===== src/rtl/cla_vector_checker_sat_counter.sv =====
// Saturating up-counter: holds at all-ones instead of wrapping.
module cla_sat_counter #(
  parameter int CNT_W = 16
) (
  input  logic             clk,
  input  logic             rst,
  input  logic             inc,
  output logic [CNT_W-1:0] cnt
);

  // Count on inc until the counter reaches all-ones, then hold.
  always_ff @(posedge clk or posedge rst) begin
    if (rst)                   cnt <= '0;
    else if (inc && cnt != '1) cnt <= cnt + CNT_W'(1);
  end

endmodule


===== config.mk =====
export PLATFORM = asap7
export DESIGN_NAME = cla_sat_counter
export DESIGN_NICKNAME = d
export VERILOG_FILES = /design/src/rtl/cla_vector_checker_sat_counter.sv
export SDC_FILE = /design/constraint.sdc
export NUM_CORES = 1
export LEC_CHECK = 0
export ABC_AREA = 1
export BUFFER_PORTS_ARGS = -buffer_cell BUFx2_ASAP7_75t_R
export CAP_MARGIN = 5
export CELL_PAD_IN_SITES_DETAIL_PLACEMENT = 1
export CELL_PAD_IN_SITES_GLOBAL_PLACEMENT = 1
export CORE_MARGIN = 1.2
export CORE_UTILIZATION = 30
export CORNER = TC
export DETAILED_ROUTE_END_ITERATION = 16
export PLACE_DENSITY = 0.55
export SKIP_CTS_REPAIR_TIMING = 1
export SYNTH_ARGS = -nofsm -noshare
export SYNTH_HDL_FRONTEND = slang
export SYNTH_SLANG_ARGS = --single-unit

===== constraint.sdc =====
# times in ps, capacitances in fF
create_clock -name clk -period 306 [get_ports clk]
set_input_delay 15.3 -clock clk [delete_from_list [all_inputs] [get_ports clk]]
set_output_delay 15.3 -clock clk [all_outputs]
set_load 2 [all_outputs]

==> results.json, run 1 <==
{
  "fillers": 337,
  "gp_congestion": 0.522,
  "io_buffers": 18,
  "rsz0062_at_grt": "no",
  "max_cap_viol_count": 0,
  "boundaryPins": 19,
  "worstPathMaxFanout": 15,
  "clk_path_buf_depth": 2,
  "synth_flop_cell": "DFFASRHQNx1",
  "hold_violations": 0,
  "synthArstFlopShare": 1.00,
  "synth_most_common_cell": "INVx1",
  "power.leakage_uw": 0.0137,
  "highest_layer": "M5",
  "ant_nets": 0,
  "yosysSeqAreaShare": 0.356,
  "pre_cts_ws_ps": 27.5,
  "dpl_cell_area_um2": 20.5,
  "num_rows": 27,
  "stdcell_area_um2": 20.7,
  "drt_wl_total_um": 326,
  "drcViolationCount": 0,
  "hp-class": "in -> async",
  "drt_iter0_drc": 1,
  "grt-ovfl-total": 0,
  "setup_slack_ps": 25.2,
  "core_um2": 54.3,
  "dp_hpwl_um": 269,
  "ir_drop_mv": 1.43,
  "initial_core_util": 0.313,
  "num_vias": 1093,
  "dr.pass1.iters": 3,
  "htree_levels": 1,
  "syn-instance-count": 123,
  "drive_above_1_share": 0.281,
  "ys_warn_count": 1,
  "arrival_ps": 311,
  "fp.dieH_um": 9.93,
  "cts.sinks": 16,
  "areaGrowthSynthToFinish_pct": 21.7,
  "top_regs": "cnt: 16 flops",
  "tightest_slew_ps": 145,
  "ys_ff_latch": 16,
  "synthTopCellsByArea": "DFFASRHQNx1 (36%), NAND3x1 (8.5%), NAND2x1 (7.7%)",
  "dieWidth_um": 9.93,
  "synth_top_area_share": 0.356,
  "fmax_mhz": 3560,
  "finalSetupViolations": 0,
  "status": "finished, final reports clean",
  "diodes": 0,
  "fin_skew_ps": 4.02,
  "top_register": "cnt",
  "first_global_vias": 1151,
  "routed-wl-m3_um": 166,
  "fin_crit_sh": 0.917,
  "clk_latency_ps": 45,
  "start_kind": "register",
  "ys_types": 19,
  "grtUsageTotal": 0.0450,
  "final_max_slew_viol_count": 0,
  "end_kind": "register",
  "path_clk_slew_ps": 31,
  "worstPathRequired_ps": 336,
  "min_period_ps": 281,
  "vias_per_cell": 5.11,
  "syn_area_um2": 17.0,
  "worstSetupPathType": "reg -> reg",
  "wl_m2_um": 131,
  "relSlewSlack": 0.548,
  "fp.dieArea_um2": 98.7,
  "cts_made_buffers": 3,
  "nets": 165,
  "power_uw": 232,
  "m4_length_um": 18,
  "synthTopCellsByCount": "INVx1 (20), DFFASRHQNx1 (16), NAND2x1 (15)",
  "largest_reg_flops": 16,
  "wl_per_cell_um": 1.52,
  "setup_tns_ps": 0,
  "grt_max_degree": 17,
  "syn_area_per_cell_um2": 0.138,
  "yosysTopAreaCell": "DFFASRHQNx1",
  "p_per_area_nw_per_um2": 11200,
  "clockRootBuffer": "BUFx2",
  "grt_pass1_wl_um": 550,
  "cts_tree": "built"
}
==> power by group <==
group          switching (uW)  internal, uW  leakage [uW]
logic                    60.8          47.0        0.0109
clock network            20.3          10.3      0.000205
registers                22.1          71.2       0.00265
==> per-layer routing <==
| metal | up-vias | global-route usage |
|---|---|---|
| M2 | 613 | 0.0906 |
| M1 | 438 | - |
| M3 | 30 | 0.0958 |
| M7 | - | 0 |
| M4 | 12 | 0.0160 |
| M6 | 0 | 0 |
| M5 | 0 | 0.0154 |
==> path summary, 6_finish.rpt <==
check,from,to,slack [ps],cells after the start
setup / recovery,cnt[1],cnt[8],25,6
hold / removal,rst,cnt[2],1,2
setup reg to reg,cnt[1],cnt[8],25,6
hold reg to reg,cnt[2],cnt[2],61,1
max in group asynchronous,rst,cnt[11],277,2
min in group clk,inc,cnt[9],7,3
==> per-stage QoR <==
| step | instances | hold WS (ps) | utilization |
|---|---|---|---|
| final | 214 | 1.23 | 0.381 |
| after detailed placement | 211 | 55.8 | 0.377 |
| after CTS | 214 | 2.82 | 0.381 |
| after floorplan | 138 | 26.6 | - |
| after global placement | 211 | 54.5 | 0.377 |
| after global routing | 214 | 2.08 | 0.381 |
==> worst max-delay path, cell delays in order (launching register included) <==
cell         delay (ps)
DFFASRHQNx1          83
NOR2x2               32
NAND2x2              27
NOR2x2               19
NAND2x2              49
NAND2x1              19
XOR2x2               36
==> area by class of cell <==
cell class | count | area (um^2) | share of cell area
clock buffers | 3 | 0.219 | 0.0106
flip-flops and latches | 16 | 6.07 | 0.293
inverters | 21 | 0.933 | 0.0450
well taps | 54 | 1.57 | 0.0760
multi-input cells | 83 | 9.65 | 0.466
repair buffers | 21 | 1.57 | 0.0760
tie cells | 16 | 0.700 | 0.0338
==> cell usage in the layout, fill, tap and decap left out <==
master        n
OAI21x1       6
DFFASRHQNx1  16
OA21x2        1
INVx1        20
NOR3x1        4
XOR2x2        8
BUFx3         3
BUFx2        21
AND3x1        5
AND2x2        3
NOR2x2        5
TIEHIx1      16
NAND2x1      15
AO21x1        3
NAND2x2       3
AOI21x1       7
NAND3x1       9
NOR2x1       14
INVx2         1
==> cells by family (layout without fill, tap and decap cells) <==
family / Yosys count / in the layout / share of synthesized area
compound gates: 17 / 17 / 0.110
simple gates: 58 / 58 / 0.381
xor+xnor: 8 / 8 / 0.0753
flops: 16 / 16 / 0.356
other cells: 1 / 16 / 0.00257
buf+inv: 23 / 45 / 0.0745
No activity file was read; power rests on OpenSTA's default activity.
==> run 2, diff against run 1 <==
--- a/config.mk
+++ b/config.mk
@@ -11,10 +11,10 @@
 export CELL_PAD_IN_SITES_DETAIL_PLACEMENT = 1
 export CELL_PAD_IN_SITES_GLOBAL_PLACEMENT = 1
 export CORE_MARGIN = 1.2
-export CORE_UTILIZATION = 30
+export CORE_UTILIZATION = 45
 export CORNER = TC
 export DETAILED_ROUTE_END_ITERATION = 16
-export PLACE_DENSITY = 0.55
+export PLACE_DENSITY_LB_ADDON = 0.1
 export SKIP_CTS_REPAIR_TIMING = 1
 export SYNTH_ARGS = -nofsm -noshare
 export SYNTH_HDL_FRONTEND = slang
==> results.json, run 2 (synthesis results as in run 1) <==
{
  "status": "finished, final reports clean",
  "vias_per_cell": 5.48,
  "min_period_ps": 286,
  "crit_start": "cnt[4]",
  "num_vias": 1112,
  "clk_path_buf_depth": 2,
  "path_clk_slew_ps": 28,
  "dr.pass1.iters": 2,
  "end_kind": "register",
  "clk_latency_ps": 43,
  "num_rows": 22,
  "drt_iter0_drc": 10,
  "gp_congestion": 0.475,
  "diodes": 0,
  "areaGrowthSynthToFinish_pct": 19.4,
  "mostFrequentLayoutCells": "BUFx2 (21), INVx1 (20), DFFASRHQNx1 (16), TIEHIx1 (16), NAND2x1 (15)",
  "worstSetupPathType": "reg -> reg",
  "p_per_area_nw_per_um2": 11300,
  "r2r-start": "cnt[4]",
  "relSlewSlack": 0.557,
  "drt_wl_total_um": 304,
  "fmax_mhz": 3500,
  "boundaryPins": 19,
  "first_global_vias": 1078,
  "worstPathRequired_ps": 334,
  "dpl_cell_area_um2": 20.1,
  "largest_reg_flops": 16,
  "top_register": "cnt",
  "max_cap_viol_count": 0,
  "clockRootBuffer": "BUFx2",
  "cts_tree": "built",
  "worstPathMaxFanout": 15,
  "top_regs": "cnt: 16 flops",
  "start_kind": "register",
  "wl_per_cell_um": 1.50,
  "rsz0062_at_grt": "no",
  "hp-class": "in -> async",
  "htree_levels": 1,
  "fp.dieArea_um2": 73.1,
  "cts.sinks": 16,
  "grt-ovfl-total": 0,
  "io_buffers": 18,
  "grtUsageTotal": 0.0535,
  "final_common_cell": "BUFx2",
  "initial_core_util": 0.470,
  "drcViolationCount": 0,
  "grt_pass1_wl_um": 513,
  "fin_crit_sh": 0.934,
  "finalSetupViolations": 0,
  "setup_tns_ps": 0,
  "stdcell_area_um2": 20.3,
  "hold_violations": 0,
  "grt_max_degree": 17,
  "cts_made_buffers": 3,
  "power.leakage_uw": 0.0135,
  "dp_hpwl_um": 248,
  "fin_skew_ps": 3.06,
  "tightest_slew_ps": 142,
  "ir_drop_mv": 4.09,
  "final_max_slew_viol_count": 0,
  "arrival_ps": 314,
  "ant_nets": 0,
  "core_um2": 36.2,
  "dieWidth_um": 8.55,
  "drive_above_1_share": 0.277,
  "nets": 164,
  "fp.dieH_um": 8.55
}
## run 2: changes by cell type in the layout (fill, tap and decap cells not counted)
cell / before / now
BUFx3: 3 / 2
## run 2: cell type report
type | count | area (um^2)
fill | 282 | 15.9
tie | 16 | 0.700
inverter | 21 | 0.933
sequential | 16 | 6.07
clock buffer | 3 | 0.219
timing repair buffer | 20 | 1.49
multi-input combinational | 83 | 9.65
tap | 44 | 1.28
## run 2: worst paths after layout
kind	cells past startpoint	endpoint	slack, ps
min in group clk	3	cnt[9]	9
worst max-delay path	6	cnt[8]	20
worst max register to register	6	cnt[8]	20
max in group asynchronous	2	cnt[8]	278
worst min-delay path	2	cnt[1]	1
worst min register to register	1	cnt[2]	62
## run 2: worst max-delay path: stages, from the launching register on
cell         delay [ps]
DFFASRHQNx1          83
NOR2x2               27
NAND2x2              29
NOR2x2               23
NAND2x2              48
NAND2x1              19
XOR2x2               36
## run 2: per-stage QoR
stage | power (uW) | utilization | std cells | setup WS [ps] | hold WS, ps
final | 230 | 0.561 | 203 | 20.2 | 1.33
after global routing | 241 | 0.561 | 203 | 7.77 | 3.31
after CTS | 233 | 0.561 | 203 | 19.8 | 1.21
after detailed placement | 204 | 0.555 | 200 | 25.9 | 53.0
after global placement | 202 | 0.555 | 200 | 28.7 | 52.2
after floorplan | 178 | - | 138 | 53.4 | 26.6
## run 2: layer usage
metal,vias up,wire [um],GRT usage
M1,436,-,-
M2,623,131,0.123
M3,40,146,0.104
M4,13,14,0.0142
M5,0,11,0.0187
M6,0,0,0
M7,-,0,0
## run 2: power by group
part | switching, uW | internal, uW | leakage [uW] | total [uW]
clock network | 19.1 | 10.2 | 0.000205 | 29.3
registers | 22.2 | 71.2 | 0.00265 | 93.4
logic | 60.7 | 47.0 | 0.0107 | 108
==> run 3, diff against run 2 <==
--- a/config.mk
+++ b/config.mk
@@ -11,7 +11,7 @@
 export CELL_PAD_IN_SITES_DETAIL_PLACEMENT = 1
 export CELL_PAD_IN_SITES_GLOBAL_PLACEMENT = 1
 export CORE_MARGIN = 1.2
-export CORE_UTILIZATION = 45
+export CORE_UTILIZATION = 49
 export CORNER = TC
 export DETAILED_ROUTE_END_ITERATION = 16
 export PLACE_DENSITY_LB_ADDON = 0.1
==> constraint.sdc (replaced) <==
# times in ps, capacitances in fF
create_clock -name clk -period 360 [get_ports clk]
set_input_delay 18 -clock clk [delete_from_list [all_inputs] [get_ports clk]]
set_output_delay 18 -clock clk [all_outputs]
set_load 2 [all_outputs]
==> results.json, run 3 (synthesis results as in run 1) <==
{
  "clk_latency_ps": 45,
  "fillers": 264,
  "largest_reg_flops": 16,
  "whs_ps": 0.753,
  "fin_skew_ps": 4.07,
  "clockRootBuffer": "BUFx2",
  "path_clk_slew_ps": 31,
  "power.leakage_uw": 0.0134,
  "path_buf_inv": 0,
  "first_global_vias": 1080,
  "ir_drop_mv": 7.93,
  "diodes": 0,
  "r2r_slack_ps": 71,
  "min_period_ps": 289,
  "top_regs": "cnt: 16 flops",
  "core_um2": 33.1,
  "drcViolationCount": 0,
  "rsz0062_at_grt": "no",
  "r2r_cells": 6,
  "dr.pass1.iters": 2,
  "nets": 162,
  "dp_hpwl_um": 263,
  "worstPathRequired_ps": 388,
  "worstPathCellList": "NOR2x1 > NAND2x1 > NOR2x2 > NAND2x2 > NAND2x1 > XOR2x2",
  "fmax_mhz": 3470,
  "hp-class": "in -> async",
  "start_kind": "register",
  "drt_wl_total_um": 320,
  "clk_path_buf_depth": 2,
  "grt_max_degree": 17,
  "worstSetupPathType": "reg -> reg",
  "arrival_ps": 317,
  "ant_nets": 0,
  "max_cap_viol_count": 0,
  "timing.rr.end": "cnt[3]",
  "mostFrequentLayoutCells": "BUFx2 (21), INVx1 (20), DFFASRHQNx1 (16), TIEHIx1 (16), NAND2x1 (15)",
  "slowest_stage": "DFFASRHQNx1",
  "areaGrowthSynthToFinish_pct": 19.1,
  "final_max_slew_viol_count": 0,
  "final_cells": 200,
  "drt_iter0_drc": 14,
  "final_common_cell": "BUFx2",
  "crit_start": "cnt[8]",
  "grt-ovfl-total": 0,
  "cp_slowest_stage_delay_ps": 84,
  "num_rows": 21,
  "grtUsageTotal": 0.0599,
  "top_register": "cnt",
  "vias_per_cell": 5.59,
  "io_buffers": 18,
  "cts.sinks": 16,
  "grt_pass1_wl_um": 516,
  "finalSetupViolations": 0,
  "boundaryPins": 19,
  "setup_tns_ps": 0,
  "status": "finished, final reports clean",
  "cts_made_buffers": 3,
  "worstPathMaxFanout": 15,
  "r2r-start": "cnt[8]",
  "hold_violations": 0,
  "fp.dieH_um": 8.30,
  "gp_congestion": 0.450,
  "dieWidth_um": 8.30,
  "dp_cells": 196,
  "cts_tree": "built",
  "fin_crit_sh": 0.801,
  "fp.dieArea_um2": 68.8,
  "path_delay_family": "simple AND/OR/NAND/NOR gates",
  "path_common_cell": "NAND2x1",
  "tightest_slew_ps": 136,
  "initial_core_util": 0.515,
  "htree_levels": 1,
  "drive_above_1_share": 0.272,
  "wl_per_cell_um": 1.60,
  "relSlewSlack": 0.575,
  "end_kind": "register",
  "num_vias": 1118,
  "p_per_area_nw_per_um2": 10100
}
[run 3: final cells by class]
class / count / area, um^2 / share of cell area
Timing Repair Buffer: 18 / 1.31 / 0.0647
Tap cell: 42 / 1.22 / 0.0604
Inverter: 21 / 0.933 / 0.0460
Clock buffer: 4 / 0.394 / 0.0194
Multi-Input combinational cell: 83 / 9.65 / 0.476
Tie cell: 16 / 0.700 / 0.0345
Sequential cell: 16 / 6.07 / 0.299
[run 3: where the power goes]
part | switching [uW] | total (uW) | leakage (uW) | internal (uW)
registers | 19.2 | 79.7 | 0.00265 | 60.5
logic | 51.3 | 90.6 | 0.0103 | 39.3
clock network | 17.5 | 35.4 | 0.000443 | 17.9
[run 3: through the flow]
step	total power [uW]	util	setup slack (ps)	cell area, um^2
after floorplan	151	-	107	17.7
after global placement	171	0.601	81.9	19.9
after detailed placement	173	0.601	77.9	19.9
after CTS	208	0.613	73.1	20.3
after global routing	215	0.613	62.2	20.3
final	206	0.613	71.5	20.3
[run 3: metal layers]
layer	wire (um)	GRT usage	vias to the layer above
M5	9	0.0144	0
M2	126	0.130	636
M4	15	0.0175	12
M1	-	-	433
M6	0	0	0
M3	168	0.128	37
M7	0	0	-
[run 3: worst max path at each step]
stage,cells past startpoint,end
after floorplan,7,cnt[7]
after CTS,6,cnt[8]
after global routing,6,cnt[8]
final,6,cnt[3]
after detailed placement,6,cnt[8]
after global placement,6,cnt[3]
